### src/rtl/learn_sequencer_pkg.sv
// learn_pkg: shared constants, FSM state encoding and arithmetic helpers
// for the bit-prediction learning sequencer.
//   N_W_DEF      number of weights / history depth
//   W_BITS_DEF   signed weight width (FRAC fractional bits)
//   ETA_DEF      update step in weight LSBs
//   GAMMA_SQ_DEF norm-squared threshold, 2*FRAC fractional bits
package learn_pkg;

    localparam int N_W_DEF      = 20;
    localparam int W_BITS_DEF   = 10;
    localparam int FRAC         = 5;
    localparam int ETA_DEF      = 2;
    localparam int GAMMA_SQ_DEF = 2025;

    typedef enum logic [2:0] {
        IDLE,
        UPD,
        SHF,
        NRM,
        CHK,
        SCL,
        PRD,
        FIN
    } state_t;

    // Bit-to-sign map: 0 -> +1, 1 -> -1.
    function automatic int s_of(input logic b);
        return b ? -1 : 1;
    endfunction

    // a + b clamped to the two's complement range of a w_bits-wide word.
    function automatic int sat_add(input int a, input int b, input int w_bits);
        int sum;
        int hi;
        int lo;
        int res;
        sum = a + b;
        hi  = (1 << (w_bits - 1)) - 1;
        lo  = -(1 << (w_bits - 1));
        if (sum > hi)
            res = hi;
        else if (sum < lo)
            res = lo;
        else
            res = sum;
        return res;
    endfunction

endpackage

### src/rtl/learn_sequencer_if.sv
// learn_sequencer_if: event input and prediction output bundle.
//   bit_valid/bit_in   new debounced input bit (master -> slave)
//   busy               sequencer is mid-pass
//   pred/pred_valid    predicted next bit and its one-cycle update strobe
//   led                saturating hit count
//   ovf                sticky dropped-event flag
interface learn_sequencer_if;
    import learn_pkg::*;

    logic       bit_valid;
    logic       bit_in;
    logic       busy;
    logic       pred;
    logic       pred_valid;
    logic [7:0] led;
    logic       ovf;

    modport master (
        output bit_valid, bit_in,
        input  busy, pred, pred_valid, led, ovf
    );

    modport slave (
        input  bit_valid, bit_in,
        output busy, pred, pred_valid, led, ovf
    );

endinterface

### src/rtl/learn_sequencer_weight_bank.sv
// weight_bank: N_W x W_BITS signed register file, reset to zero.
//   i_clk, i_rst  clock, synchronous active-high reset
//   i_idx         shared read/write address
//   i_we, i_wdata synchronous write port
//   o_rdata       combinational read port
module weight_bank
    import learn_pkg::*;
#(
    parameter int N_W      = N_W_DEF,
    parameter int W_BITS   = W_BITS_DEF,
    parameter int IDX_BITS = $clog2(N_W)
) (
    input  logic                       i_clk,
    input  logic                       i_rst,
    input  logic [IDX_BITS-1:0]        i_idx,
    input  logic                       i_we,
    input  logic signed [W_BITS-1:0]   i_wdata,
    output logic signed [W_BITS-1:0]   o_rdata
);

    logic signed [W_BITS-1:0] r_mem [N_W];

    always_ff @(posedge i_clk) begin
        if (i_rst) begin
            for (int unsigned i = 0; i < N_W; i++)
                r_mem[i] <= '0;
        end else if (i_we) begin
            r_mem[i_idx] <= i_wdata;
        end
    end

    assign o_rdata = r_mem[i_idx];

endmodule

### src/rtl/learn_sequencer.sv
// learn_sequencer: serial learn-and-predict engine. Each accepted bit runs
// UPD -> SHF -> NRM -> CHK -> (SCL) -> PRD -> FIN, one weight per clock.
//   CLOCK_50  system clock
//   rst       synchronous active-high reset; aborts any pass
//   bus       learn_sequencer_if slave: bit_valid/bit_in in,
//             busy/pred/pred_valid/led/ovf out
module learn_sequencer
    import learn_pkg::*;
#(
    parameter int N_W      = N_W_DEF,
    parameter int W_BITS   = W_BITS_DEF,
    parameter int ETA      = ETA_DEF,
    parameter int GAMMA_SQ = GAMMA_SQ_DEF
) (
    input  logic               CLOCK_50,
    input  logic               rst,
    learn_sequencer_if.slave   bus
);

    localparam int IDX_BITS = $clog2(N_W);
    localparam logic [IDX_BITS-1:0] IDX_LAST = IDX_BITS'(N_W - 1);

    state_t                     r_state;
    state_t                     w_state_nxt;
    logic [IDX_BITS-1:0]        r_idx;
    logic [N_W-1:0]             r_xh;
    logic                       r_xin;
    logic                       r_hit;
    logic                       r_pred;
    logic                       r_pred_valid;
    logic [7:0]                 r_led;
    logic                       r_ovf;
    logic [23:0]                r_acc;
    logic signed [14:0]         r_y;

    logic signed [W_BITS-1:0]   w_rd;
    logic signed [W_BITS-1:0]   w_wd;
    logic                       w_we;
    logic                       w_last;
    logic                       w_hit_now;
    logic signed [2*W_BITS-1:0] w_rd_ext;
    logic signed [2*W_BITS-1:0] w_sq;
    logic signed [14:0]         w_term;

    weight_bank #(
        .N_W      (N_W),
        .W_BITS   (W_BITS),
        .IDX_BITS (IDX_BITS)
    ) u_bank (
        .i_clk   (CLOCK_50),
        .i_rst   (rst),
        .i_idx   (r_idx),
        .i_we    (w_we),
        .i_wdata (w_wd),
        .o_rdata (w_rd)
    );

    assign w_last    = (r_idx == IDX_LAST);
    assign w_hit_now = (bus.bit_in == r_pred);
    assign w_rd_ext  = w_rd;
    assign w_sq      = w_rd_ext * w_rd_ext;
    assign w_term    = r_xh[r_idx] ? -15'(w_rd) : 15'(w_rd);

    always_comb begin
        w_state_nxt = r_state;
        w_we        = 1'b0;
        w_wd        = w_rd;
        unique case (r_state)
            IDLE: if (bus.bit_valid) w_state_nxt = UPD;
            UPD: begin
                // History still holds the pre-shift bits here.
                w_we = !r_hit;
                w_wd = W_BITS'(sat_add(int'(w_rd),
                                       ETA * s_of(r_xin) * s_of(r_xh[r_idx]),
                                       W_BITS));
                if (w_last) w_state_nxt = SHF;
            end
            SHF: w_state_nxt = NRM;
            NRM: if (w_last) w_state_nxt = CHK;
            CHK: w_state_nxt = (r_acc > 24'(GAMMA_SQ)) ? SCL : PRD;
            SCL: begin
                w_we = 1'b1;
                w_wd = w_rd >>> 1;
                if (w_last) w_state_nxt = PRD;
            end
            PRD: if (w_last) w_state_nxt = FIN;
            FIN: w_state_nxt = IDLE;
            default: w_state_nxt = IDLE;
        endcase
    end

    always_ff @(posedge CLOCK_50) begin
        if (rst) begin
            r_state      <= IDLE;
            r_idx        <= '0;
            r_xh         <= '0;
            r_xin        <= 1'b0;
            r_hit        <= 1'b0;
            r_pred       <= 1'b0;
            r_pred_valid <= 1'b0;
            r_led        <= '0;
            r_ovf        <= 1'b0;
            r_acc        <= '0;
            r_y          <= '0;
        end else begin
            r_state      <= w_state_nxt;
            r_pred_valid <= 1'b0;

            // idx sweeps 0..N_W-1 in each serial phase and sits at 0 elsewhere,
            // so every phase starts from weight 0.
            if (r_state inside {UPD, NRM, SCL, PRD})
                r_idx <= w_last ? '0 : r_idx + 1'b1;
            else
                r_idx <= '0;

            if (bus.bit_valid && r_state != IDLE)
                r_ovf <= 1'b1;

            case (r_state)
                IDLE: begin
                    if (bus.bit_valid) begin
                        r_xin <= bus.bit_in;
                        r_hit <= w_hit_now;
                        if (w_hit_now && r_led != '1)
                            r_led <= r_led + 1'b1;
                    end
                end
                SHF: begin
                    r_xh  <= {r_xh[N_W-2:0], r_xin};
                    r_acc <= '0;
                end
                NRM: r_acc <= r_acc + 24'($unsigned(w_sq));
                // y is cleared here since both SCL and PRD follow CHK.
                CHK: r_y <= '0;
                PRD: r_y <= r_y + w_term;
                FIN: begin
                    r_pred       <= (r_y < 0);
                    r_pred_valid <= 1'b1;
                end
                default: ;
            endcase
        end
    end

    assign bus.busy       = (r_state != IDLE);
    assign bus.pred       = r_pred;
    assign bus.pred_valid = r_pred_valid;
    assign bus.led        = r_led;
    assign bus.ovf        = r_ovf;

endmodule
### src/flat_wrapper.sv
// flat-port wrapper written by rule: the top's interface ports become plain ports
module learn_sequencer_flat import learn_pkg::*;
#(
    parameter int N_W      = N_W_DEF,
    parameter int W_BITS   = W_BITS_DEF,
    parameter int ETA      = ETA_DEF,
    parameter int GAMMA_SQ = GAMMA_SQ_DEF
)
  (CLOCK_50, rst, bus_bit_valid, bus_bit_in, bus_busy, bus_pred, bus_pred_valid, bus_led, bus_ovf);
  learn_sequencer_if bus_i ();
  input  logic CLOCK_50;
  input  logic rst;
  input wire logic [$bits(bus_i.bit_valid)-1:0] bus_bit_valid;
  input wire logic [$bits(bus_i.bit_in)-1:0] bus_bit_in;
  output wire logic [$bits(bus_i.busy)-1:0] bus_busy;
  output wire logic [$bits(bus_i.pred)-1:0] bus_pred;
  output wire logic [$bits(bus_i.pred_valid)-1:0] bus_pred_valid;
  output wire logic [$bits(bus_i.led)-1:0] bus_led;
  output wire logic [$bits(bus_i.ovf)-1:0] bus_ovf;
  assign bus_i.bit_valid = bus_bit_valid;
  assign bus_i.bit_in = bus_bit_in;
  assign bus_busy = bus_i.busy;
  assign bus_pred = bus_i.pred;
  assign bus_pred_valid = bus_i.pred_valid;
  assign bus_led = bus_i.led;
  assign bus_ovf = bus_i.ovf;
  learn_sequencer #(.N_W(N_W), .W_BITS(W_BITS), .ETA(ETA), .GAMMA_SQ(GAMMA_SQ)) u_core (.CLOCK_50(CLOCK_50), .rst(rst), .bus(bus_i));
endmodule
### config.mk
export PLATFORM = ihp-sg13g2
export DESIGN_NAME = learn_sequencer_flat
export DESIGN_NICKNAME = d
export VERILOG_FILES = /design/src/rtl/learn_sequencer_pkg.sv /design/src/rtl/learn_sequencer_if.sv /design/src/rtl/learn_sequencer_weight_bank.sv /design/src/rtl/learn_sequencer.sv /design/src/flat_wrapper.sv
export SDC_FILE = /design/constraint.sdc
export NUM_CORES = 1
export LEC_CHECK = 0
export BUFFER_PORTS_ARGS = -buffer_cell sg13g2_buf_4
export CELL_PAD_IN_SITES_DETAIL_PLACEMENT = 1
export CELL_PAD_IN_SITES_GLOBAL_PLACEMENT = 1
export CORE_ASPECT_RATIO = 0.5
export CORE_MARGIN = 20
export CORE_UTILIZATION = 52
export DETAILED_ROUTE_END_ITERATION = 8
export PLACE_DENSITY = 0.92
export SETUP_SLACK_MARGIN = 0.05
export SKIP_CTS_REPAIR_TIMING = 1
export SYNTH_ARGS = -nofsm -noshare
export SYNTH_HDL_FRONTEND = slang
export SYNTH_SLANG_ARGS = --single-unit
### constraint.sdc
create_clock -name CLOCK_50 -period 5.5 [get_ports CLOCK_50]
set_clock_uncertainty 0.1 [all_clocks]
set_input_delay 1.1 -clock CLOCK_50 [delete_from_list [all_inputs] [get_ports CLOCK_50]]
set_output_delay 1.1 -clock CLOCK_50 [all_outputs]
set_load 0.01 [all_outputs]
# --- Word level (Yosys, flattened, before mapping) ---
# Memory sizes are Yosys's and may differ from the RTL's. A register that Yosys moved wholly into a read port is not among the register bits.
# Index checks and enable logic that the tools add are counted.
classes:
  bitwise_logic: 1
  magnitude_cmp: 5
  add_sub_neg: 6
  multipliers: 2
  n_reduce_logical: 13
  n_mux: 28
  eq_ne: 15
ops:
  columns: ["op", "count"]
  rows:
  - ["24-bit one-hot mux with 2 select lines", 1]
  - ["10-bit by 32-bit adder with 32-bit output", 1]
  - ["32-bit by 10-bit > comparator with 1-bit output (second input constant)", 1]
  - ["32-bit by 10-bit less-than comparator with 1-bit output (second input constant)", 1]
  - ["31-bit by 32-bit multiplier with 31-bit output", 1]
  - ["32-bit 2-to-1 mux", 1]
  - ["31-bit 2-to-1 mux", 1]
  - ["10-bit 2-to-1 mux", 3]
  - ["15-bit one-hot mux with 2 select lines", 1]
  - ["24-bit by 20-bit adder with 24-bit output", 1]
  - ["24-bit by 11-bit > comparator with 1-bit output (second input constant)", 1]
  - ["3-bit one-hot mux with 8 select lines", 1]
  - ["10-bit by 10-bit multiplier with 20-bit output", 1]
  - ["10-bit one-hot mux with 2 select lines", 1]
  - ["15-bit adder", 1]
  - ["15-bit by 1-bit less-than comparator with 1-bit output (second input constant)", 1]
  - ["15-bit 2-to-1 mux", 1]
  - ["3-bit 2-to-1 mux", 5]
  - ["10-bit negator with 15-bit output", 1]
  - ["3-bit == test (second input constant)", 4]
  - ["5-bit 2-to-1 mux", 2]
  - ["10-bit OR reduction", 1]
  - ["8-bit by 1-bit adder with 8-bit output (second input constant)", 1]
  - ["1-bit 2-to-1 mux", 8]
  - ["other kinds (23)", 29]
word_totals:
  ram_bits: 200
  ff_bits: 80
  n_memories: 1
memory_table:
  columns: ["name", "words", "word_bits", "rd", "rd_ports_with_merged_regs", "wr", "line", "source"]
  rows:
  - ["u_core.u_bank.r_mem", 20, 10, 1, 1, 20, "learn_sequencer_weight_bank.sv:21", "logic signed [W_BITS-1:0] r_mem [N_W];"]

# --- Longest topological paths before layout ---
# Gate-level depths: netlist of run 1.
logic_depth:
  depth_word: 10
  mapped_depth: 39
  ltp_nobuf: 28

# --- Hierarchy ---
# Synthesis of run 1 repeated with hierarchy kept, for this count alone.
unflattened:
  cells_unflattened: 3121
  hier_area_um2: 50582.7
modules_own_cells:
  columns: ["mod", "area_each_um2", "cells_per_inst", "instances"]
  rows:
  - ["weight_bank", 30454.7, 1428, 1]
  - ["learn_sequencer", 20128.0, 1693, 1]

# --- Worst setup path before layout of run 1 ---
# Ideal clock, no wire load.
synth_path:
  kind: "reg2reg"
  startpoint: "reg u_core.r_idx[1] (netlist name)"
  endpoint: "reg u_core.r_acc[22]"
  path_stages_with_launch: 38
  t_arrival_ns: 4.402
  period_less_slack_ns: 4.629
  setup_slack_ns: 0.871
  path_buffers: 9
  path_cell_list: "dfrbpq_1 > buf_8 > buf_16 > buf_8 > buf_4 > mux2_1 > nand2_1 > nand4_1 > or4_1 > buf_2 > nand2_1 > xnor2_1 > nand3_1 > buf_2 > xnor2_1 > xnor2_1 > buf_2 > mux2_1 > [... 2 more ...] > or4_1 > nand4_1 > buf_2 > xnor2_1 > a22oi_1 > o21ai_1 > a221oi_1 > or4_1 > a21oi_2 > o21ai_1 > or2_1 > a21oi_2 > o21ai_1 > a21o_1 > a21oi_2 > nand4_1 > mux2_1 > a21oi_2"
synth_rtl:
  columns: ["element", "line", "source"]
  rows:
  - ["to (signal assigned)", "learn_sequencer.sv:132", "NRM: r_acc <= r_acc + 24'($unsigned(w_sq));"]
  - ["to (decl)", "learn_sequencer.sv:33", "logic [23:0] r_acc;"]

==> flow_summary_export.csv, run 1 <==
group,metric,value,unit
timing,relSlewSlack,48.2,%
timing,setup_ws,-358,ps
setup_path,cp-start-kind,"flip-flop",
finish,fin_nets,3991,
global_route,groute.usage.overall,15.2,%
floorplanning,die_y,256,um
job,cap_violations,0,
detailed_routing,drt-pass1-iter-count,7,
synthesis,yosysTopAreaCellShare,40.5,%
timing,final-hold-violation-count,0,
synthesis,yosysMostFrequentCell,"o21ai_1",
timing,fin_crit_sh,107,%
detailed_routing,drt_iter0_markers,3551,
timing,fin_setup_tns,-2300,ps
synthesis,synth_common_cells,"o21ai_1 (407), dfrbpq_1 (400), buf_1 (277), nand2_1 (273), nor2_1 (252)",
detailed_routing,via_count,31200,
status,violations,"negative setup slack",
power,p_leak,1.95,uW
setup_path,critPathBufInv,23,
cts,ctsHtreeMaxLevel,3,
setup_path,crit_path_top_delay_cell,"dfrbpq_2",
synthesis,synth_ff_type,"dfrbpq_1",
setup_path,cp-startpoint,"u_core.r_idx[0]",
synthesis,synth.cell_area,48400,sq um
floorplanning,die_w,471,um
power,vdd_drop_max,4.81,mV
synthesis,synthTopCellsByArea,"dfrbpq_1 (40%), o21ai_1 (7.6%), mux2_1 (7.0%), nand3b_1 (5.4%), buf_1 (4.2%)",
setup_path,cp-end-kind,"flip-flop",
finish,num_antenna_cells,0,
floorplanning,core_area,91200,sq um
floorplanning,start_util,53.0,%
floorplanning,die-area,121000,sq um
detailed_routing,drc,0,
timing,drv_fanout,0,
timing,layout_min_cycle_time,5860,ps
setup_path,cp_max_fo,8,
global_route,overflow,0,
timing,setup_viol,10,
setup_path,r2r_slack,-360,ps
finish,fin_area,57000,sq um
timing,drv_slew,0,
cts,clock_sink_count,400,
synthesis,synth_top_area_cell,"dfrbpq_1",
cts,cts_tree,"done",
timing,whs,187,ps
cts,cts_buffers,59,
setup_path,arrival,5930,ps
placed_design,gp_congestion,0.557,
setup_path,rr_startpoint,"u_core.r_idx[0]",
synthesis,synth_cell_types,38,
detailed_routing,routed_wl,171000,um
setup_path,critical_path_class,"reg2reg",
synthesis,synth-seq-cells,400,
synthesis,ys_warn_count,1,
global_route,grt_pass1_wl,216000,um
status,outcome,"complete, but fails checks",
detailed_routing,avgViaCountPerCell,7.81,
finish,area_delta_synth_final,17.7,%
timing,tightest_slew,1300,ps
hold_path,hp-class,"reg2reg",
finish,post-route-util,62.4,%
placed_design,dpl.hpwl,101000,um
timing,rsz0062_at_grt,"true",
timing,timing.fmax,171,MHz
placed_design,place_ws,-175,ps
cts,clk_latency,300,ps
setup_path,cp_top_family,"buffers and inverters",
floorplanning,taps,0,
finish,drive_gt1_share,7.99,%
cts,clk_pin_slew,30,ps
hold_path,hp-start,"u_core.u_bank.r_mem[21][0]",
global_route,grt_pass1_vias,27200,
synthesis,syn-mean-instance-area,15.3,sq um
cts,cts_root_buffer,"buf_16",
power,powerDensity,133,nW/um^2
detailed_routing,ant_nets,0,
placed_design,placed_area,51800,sq um
setup_path,max_stage_delay,260,ps
detailed_routing,wl_per_cell,43.0,um
cts,cts_buffer_depth,3,
setup_path,worst_path_most_repeated_cell,"buf_1",
placed_design,io_buffers,15,
global_route,grt_max_degree,9,
synthesis,ys_seq_area_share,40.5,%
global_route,antenna_found_initial,0,
floorplanning,core.rowCount,56,
setup_path,cp.required,5570,ps
synthesis,syn_inst,3172,
floorplanning,io_pins,16,
worst register-to-register path, delay by kind of cell, from the launching register on:
kind            cells  stage delay (ps)
mux                 1              170
buf+inv            23             2380
flops               1              260
compound gates      8              970
simple gates       11             1590
xor+xnor            2              270
where the power goes:
group	internal (uW)	switching, uW
Sequential	3960	15.2
Combinational	253	589
Clock	1720	1030
Total	5930	1630
layout make-up:
cell class / instances / area, sq um
clock buffers: 65 / 2950
fillers: 6149 / 34300
repair buffers: 751 / 6470
inverters: 39 / 212
tie cells: 400 / 2900
multi-input cells: 2336 / 24800
flip-flops and latches: 400 / 19600
state kept, by name (all words and copies together) (netlist names):
name and cells:
u_core.bus.led 8, u_core.bus.pred 1, u_core.u_bank.r_mem 320, u_core.r_acc 24, u_core.r_idx 5, u_core.r_xh 20
u_core.r_xin 1, u_core.bus.pred_valid 1, u_core.r_state 3, u_core.r_hit 1, u_core.bus.ovf 1, u_core.r_y 15
path summary, 6_finish.rpt:
kind | end | cells after the start
setup / recovery | u_core.r_acc[13] | 45
setup reg to reg | u_core.r_acc[13] | 45
hold reg to reg | u_core.u_bank.r_mem[21][0] | 2
hold / removal | u_core.u_bank.r_mem[21][0] | 2
layout by cell type, fill, tap and decap left out, types with 66 or more instances in the layout:
cell,n
nand2_1,271
buf_2,116
dfrbpq_1,395
nor2_1,249
a21oi_1,196
buf_1,557
nand3b_1,205
mux2_1,183
tiehi,400
nand4_1,66
xnor2_1,129
o21ai_1,407
nand3_1,202
nor3_1,72
per-layer routing:
layer / share of wire [%] / vias to the layer above / routed length [um] / GRT usage (%)
Metal5: 0.97 / - / 1660 / 0.143
Metal4: 16 / 174 / 28200 / 2.27
Metal3: 38 / 3290 / 64400 / 21.6
Metal2: 45 / 15100 / 77200 / 38.9
Metal1: - / 12600 / - / -
cell families after synthesis:
family / share of synthesized area [%]
buffers and inverters: 8.59
other: 0.0150
AOI/OAI and AO/OA: 14.9
xor gates and xnor gates: 4.77
muxes: 7.44
DFF: 40.5
and+or+nand+nor: 23.8
stage by stage:
stage / total power (uW) / std cells
global placement: 4690 / 3728
floorplan: 4490 / 3571
global route: 7670 / 3991
finish: 7570 / 3991
CTS: 7370 / 3794
detailed placement: 4710 / 3729
Power figures use the tool's default switching activity.
==> run 2, diff against run 1 <==
--- a/config.mk
+++ b/config.mk
@@ -11,10 +11,10 @@
 export CORE_ASPECT_RATIO = 0.5
 export CORE_MARGIN = 20
 export CORE_UTILIZATION = 52
+export CTS_CLUSTER_SIZE = 6
 export DETAILED_ROUTE_END_ITERATION = 8
 export PLACE_DENSITY = 0.92
 export SETUP_SLACK_MARGIN = 0.05
-export SKIP_CTS_REPAIR_TIMING = 1
 export SYNTH_ARGS = -nofsm -noshare
 export SYNTH_HDL_FRONTEND = slang
 export SYNTH_SLANG_ARGS = --single-unit
==> flow_summary_export.csv, run 2 (same netlist as run 1, synthesis figures left out) <==
group,metric,value,unit
placed_design,place_ws,-175,ps
setup_path,rr_startpoint,"u_core.r_idx[0]",
cts,cts_root_buffer,"buf_16",
finish,area_delta_synth_final,20.3,%
power,p_sw_share,22.4,%
global_route,antenna_found_initial,0,
power,intPower,6780,uW
cts,ctsHtreeMaxLevel,4,
finish,num_antenna_cells,0,
floorplanning,core_area,91200,sq um
detailed_routing,drt_iter0_markers,4711,
cts,clock_sink_count,400,
cts,cts_buffers,84,
cts,cts_tree,"done",
timing,final-hold-violation-count,0,
floorplanning,die-area,121000,sq um
status,outcome,"complete, but fails checks",
timing,whs,186,ps
setup_path,reg2reg_to,"u_core.r_acc[13]",
finish,fin_nets,3967,
detailed_routing,via_count,32800,
timing,fin_crit_sh,106,%
timing,timing.fmax,171,MHz
finish,top_register,"u_core.u_bank.r_mem",
setup_path,cp_max_fo,7,
power,p_sw,1950,uW
global_route,grt_pass1_vias,29100,
global_route,grt_max_degree,17,
floorplanning,die_w,471,um
setup_path,max_stage_delay,240,ps
hold_path,hp-class,"reg2reg",
floorplanning,io_pins,16,
setup_path,arrival,5950,ps
timing,drv_slew,0,
timing,relSlewSlack,42.5,%
global_route,groute.usage.overall,17.9,%
power,p_leak,1.91,uW
global_route,grt_pass1_wl,247000,um
detailed_routing,drt-pass1-iter-count,5,
timing,drv_fanout,1,
placed_design,dpl.hpwl,101000,um
finish,final_cell_mix,"buf_1 (502), o21ai_1 (407), tiehi (400)",
setup_path,worst_path_most_repeated_cell,"buf_1",
setup_path,r2r_slack,-340,ps
job,cap_violations,0,
power,combinationalPowerShare,10.0,%
hold_path,holdPathStages,2,
power,vdd_drop_max,6.56,mV
detailed_routing,wl_per_cell,48.7,um
setup_path,crit_path_top_delay_cell,"dfrbpq_2",
placed_design,io_buffers,15,
floorplanning,taps,0,
global_route,overflow,0,
power,fin_total_pwr,8740,uW
hold_path,hp-start,"u_core.u_bank.r_mem[22][5]",
placed_design,placed_area,51800,sq um
power,p_clk_share,44.4,%
timing,layout_min_cycle_time,5840,ps
cts,cts_buffer_depth,3,
timing,rsz0062_at_grt,"true",
finish,largest_reg_flops,320,
finish,layout_commonest_cell,"buf_1",
setup_path,cp.required,5610,ps
detailed_routing,avgViaCountPerCell,8.24,
timing,tightest_slew,1440,ps
placed_design,gp_congestion,0.557,
finish,drive_gt1_share,9.33,%
timing,setup_viol,9,
status,violations,"max-fanout violations, negative setup slack",
floorplanning,start_util,53.0,%
hold_path,hold_end,"u_core.u_bank.r_mem[22][5]",
detailed_routing,ant_nets,0,
power,seqPwrFrac,45.6,%
detailed_routing,drc,0,
setup_path,cp-end-kind,"flip-flop",
timing,setup_ws,-341,ps
floorplanning,core.rowCount,56,
power,powerDensity,150,nW/um^2
finish,fin_area,58200,sq um
cts,postCtsHoldBufs,0,
detailed_routing,routed_wl,194000,um
finish,reg.largest.list,"u_core.u_bank.r_mem x320, u_core.r_acc x24, u_core.r_xh x20",
setup_path,cp-start-kind,"flip-flop",
cts,clk_pin_slew,30,ps
floorplanning,die_y,256,um
setup_path,critical_path_class,"reg2reg",
setup_path,rr_worst_depth,43,
cts,clk_latency,350,ps
## run 2: changes by cell type in the layout (fill, tap and decap cells not counted), moves of 2 or more
cell | before | now
nand2_1 | 271 | 268
mux2_2 | 5 | 7
mux2_1 | 183 | 181
nor2_1 | 249 | 246
nand2_2 | 4 | 7
buf_1 | 557 | 502
buf_16 | 65 | 101
nor2_2 | 4 | 7
buf_4 | 51 | 60
buf_8 | 27 | 20
## run 2: critical path, delay by kind of cell, from the launching register on
family | cells | cell delay [ps]
compound gates | 9 | 1480
xor+xnor | 2 | 310
buf+inv | 21 | 2190
flops | 1 | 240
mux | 1 | 180
simple gates | 10 | 1190
## run 2: cell type report
| type | instances | area, sq um |
|---|---|---|
| clock inverter | 1 | 7.26 |
| clock buffer | 97 | 4400 |
| sequential | 400 | 19600 |
| tie | 400 | 2900 |
| timing repair buffer | 702 | 6220 |
| inverter | 39 | 212 |
| multi-input combinational | 2336 | 24900 |
| fill | 6063 | 33000 |
## run 2: routing by layer
| metal | wire length, um | vias to the layer above | global-route usage [%] |
|---|---|---|---|
| Metal3 | 72100 | 4195 | 24.7 |
| Metal2 | 80400 | 15700 | 44.5 |
| Metal5 | 2730 | - | 0.249 |
| Metal1 | - | 12600 | - |
| Metal4 | 38300 | 269 | 4.74 |
## run 2: timing repair
action | in CTS | in global routing
pin swaps | 28 | 106
setup buffers | 33 | 115
endpoints found under the setup margin | 8 | 26
gates resized for setup | 20 | 150
## run 2: through the flow
| stage | TNS [ps] | util (%) | std cells |
|---|---|---|---|
| 2_1_floorplan | 0 | - | 3571 |
| 3_3_place_gp | 0 | 56.8 | 3728 |
| 3_5_place_dp | -467 | 56.8 | 3729 |
| 4_1_cts | 0 | 62.0 | 3860 |
| 5_1_grt | -3720 | 63.8 | 3975 |
| 6_report | -1810 | 63.8 | 3975 |
## run 2: how the worst max path moves through the flow
stage	from	endpoint	slack, ps	cells after the start
floorplan	u_core.r_idx[1]	u_core.r_acc[22]	870	37
global route	u_core.r_idx[0]	u_core.r_acc[13]	-540	43
finish	u_core.r_idx[0]	u_core.r_acc[13]	-340	43
global placement	u_core.r_idx[1]	u_core.r_acc[22]	110	33
CTS	u_core.r_idx[1]	u_core.r_acc[23]	50	37
detailed placement	u_core.r_idx[0]	u_core.r_acc[23]	-170	35
## run 2: power groups by stage
stage | Clock [uW] | Combinational, uW | Sequential [uW]
after floorplan | 0 | 484 | 4000
after global placement | 0 | 677 | 4010
after detailed placement | 0 | 704 | 4010
after CTS | 3730 | 736 | 3980
after global routing | 3930 | 903 | 3980
final | 3880 | 875 | 3980
==> run 3, diff against run 2 <==
--- a/config.mk
+++ b/config.mk
@@ -13,7 +13,7 @@
 export CORE_UTILIZATION = 52
 export CTS_CLUSTER_SIZE = 6
 export DETAILED_ROUTE_END_ITERATION = 8
-export PLACE_DENSITY = 0.92
+export PLACE_DENSITY_LB_ADDON = 0.1
 export SETUP_SLACK_MARGIN = 0.05
 export SYNTH_ARGS = -nofsm -noshare
 export SYNTH_HDL_FRONTEND = slang
==> flow_summary_export.csv, run 3 (same netlist as run 1, synthesis figures left out) <==
group,metric,value,unit
finish,reg.largest.list,"u_core.u_bank.r_mem x320, u_core.r_acc x24, u_core.r_xh x20",
finish,top_register,"u_core.u_bank.r_mem",
setup_path,rr_worst_depth,34,
floorplanning,taps,0,
status,outcome,"complete, but fails checks",
power,p_sw,1650,uW
cts,clk_pin_slew,20,ps
detailed_routing,drt-pass1-iter-count,5,
cts,postCtsHoldBufs,0,
timing,fin_crit_sh,99.4,%
timing,whs,183,ps
detailed_routing,wl_per_cell,32.8,um
floorplanning,die_w,471,um
power,combinationalPowerShare,9.1,%
power,fin_total_pwr,8430,uW
power,seqPwrFrac,47.2,%
finish,drive_gt1_share,8.65,%
global_route,grt_max_degree,17,
finish,final_cells,3894,
placed_design,placed_cells,3681,
setup_path,rr_startpoint,"u_core.r_idx[1]",
power,p_sw_share,19.6,%
timing,final-hold-violation-count,0,
detailed_routing,drc,0,
finish,layout_commonest_cell,"buf_1",
placed_design,placed_area,51500,sq um
detailed_routing,ant_nets,0,
finish,area_delta_synth_final,19.0,%
job,cap_violations,0,
placed_design,gp_congestion,0.503,
finish,fin_nets,3886,
floorplanning,core_area,91200,sq um
finish,fin_area,57600,sq um
cts,ctsHtreeMaxLevel,4,
power,p_clk_share,43.7,%
power,intPower,6770,uW
setup_path,crit_path_top_delay_cell,"or4_1",
status,violations,"max-fanout violations",
setup_path,cp-start-kind,"flip-flop",
cts,clock_sink_count,400,
floorplanning,die_y,256,um
setup_path,reg2reg_to,"u_core.r_acc[23]",
floorplanning,core.rowCount,56,
timing,drv_slew,0,
setup_path,cp.required,5610,ps
power,p_leak,2.03,uW
floorplanning,start_util,53.0,%
global_route,grt_pass1_vias,25600,
timing,setup_viol,0,
setup_path,cp-startpoint,"u_core.r_idx[1]",
timing,tightest_slew,1280,ps
timing,layout_min_cycle_time,5470,ps
power,powerDensity,146,nW/um^2
setup_path,critical_path_class,"reg2reg",
finish,final_cell_mix,"buf_1 (447), o21ai_1 (407), tiehi (400)",
detailed_routing,avgViaCountPerCell,6.55,
finish,fill_cells,6053,
finish,num_antenna_cells,0,
cts,clk_latency,340,ps
global_route,groute.usage.overall,13.2,%
detailed_routing,routed_wl,128000,um
cts,cts_tree,"done",
floorplanning,io_pins,16,
placed_design,place_ws,-240,ps
placed_design,dpl.hpwl,94400,um
timing,timing.fmax,183,MHz
cts,cts_buffer_depth,3,
cts,cts_root_buffer,"buf_16",
global_route,overflow,0,
setup_path,max_stage_delay,330,ps
setup_path,endpoint,"u_core.r_acc[23]",
detailed_routing,drt_iter0_markers,1630,
finish,largest_reg_flops,320,
global_route,grt_pass1_wl,189000,um
setup_path,arrival,5580,ps
timing,rsz0062_at_grt,"true",
placed_design,io_buffers,15,
setup_path,cp-end-kind,"flip-flop",
cts,cts_buffers,84,
timing,drv_fanout,1,
timing,relSlewSlack,48.9,%
detailed_routing,via_count,25500,
hold_path,hp-class,"reg2reg",
power,vdd_drop_max,6.87,mV
setup_path,cp_max_fo,8,
timing,setup_ws,30.9,ps
floorplanning,die-area,121000,sq um
global_route,antenna_found_initial,0,
setup_path,r2r_slack,30,ps
-- run 3: cell count changes in the layout (fill, tap and decap cells not counted), sizes merged --
cell / delta
buf: -81
-- run 3: power groups by stage --
stage          Sequential [uW]  Clock, uW  Combinational, uW
2_1_floorplan             4000          0                484
3_3_place_gp              4010          0                690
3_5_place_dp              4010          0                701
4_1_cts                   3980       3680                713
5_1_grt                   3980       3810                826
6_report                  3980       3680                767
-- run 3: layer usage --
layer   up-vias  wire (um)  track usage, %  part of all wire, %
Metal5        -        619           0.101                 0.48
Metal4       39       5040           0.269                  3.9
Metal3      807      57800            21.8                   45
Metal2    12200      64300            31.6                   50
Metal1    12400          -               -                    -
-- run 3: how the worst min path moves through the flow --
stage | slack, ps | end | depth (start not counted) | start
after floorplan | 160 | u_core.u_bank.r_mem[21][0] | 2 | u_core.u_bank.r_mem[21][0]
after global placement | 170 | u_core.u_bank.r_mem[26][0] | 2 | u_core.u_bank.r_mem[26][0]
after detailed placement | 180 | u_core.u_bank.r_mem[26][4] | 2 | u_core.u_bank.r_mem[26][4]
after CTS | 180 | u_core.u_bank.r_mem[26][0] | 2 | u_core.u_bank.r_mem[26][0]
after global routing | 200 | u_core.u_bank.r_mem[26][4] | 2 | u_core.u_bank.r_mem[26][4]
final | 180 | u_core.u_bank.r_mem[27][2] | 2 | u_core.u_bank.r_mem[27][2]
-- run 3: final cells by class --
type / count / area [sq um] / area share, %
Multi-Input combinational cell: 2336 / 24800 / 43.2
Sequential cell: 400 / 19600 / 34.1
Tie cell: 400 / 2900 / 5.04
Clock buffer: 97 / 4400 / 7.64
Clock inverter: 1 / 7.26 / 0.0126
Inverter: 39 / 212 / 0.369
Timing Repair Buffer: 621 / 5600 / 9.72
-- run 3: critical path: cells and delay by family, from the launching register on --
family	cells	cell delay (ps)
xor+xnor	4	730
compound gates	12	1440
mux	2	390
buf+inv	6	710
flops	1	200
simple gates	10	1730
-- run 3: through the flow --
| step | utilization (%) | setup TNS, ps |
|---|---|---|
| floorplan | - | 0 |
| global placement | 56.4 | -554 |
| detailed placement | 56.4 | -846 |
| CTS | 61.6 | 0 |
| global route | 63.1 | -764 |
| finish | 63.1 | 0 |
-- run 3: timing repair --
action                     CTS  global route
setup endpoints to repair    9            13
setup buffers               23            92
pin swaps                   24            95
gates resized for setup     20           129
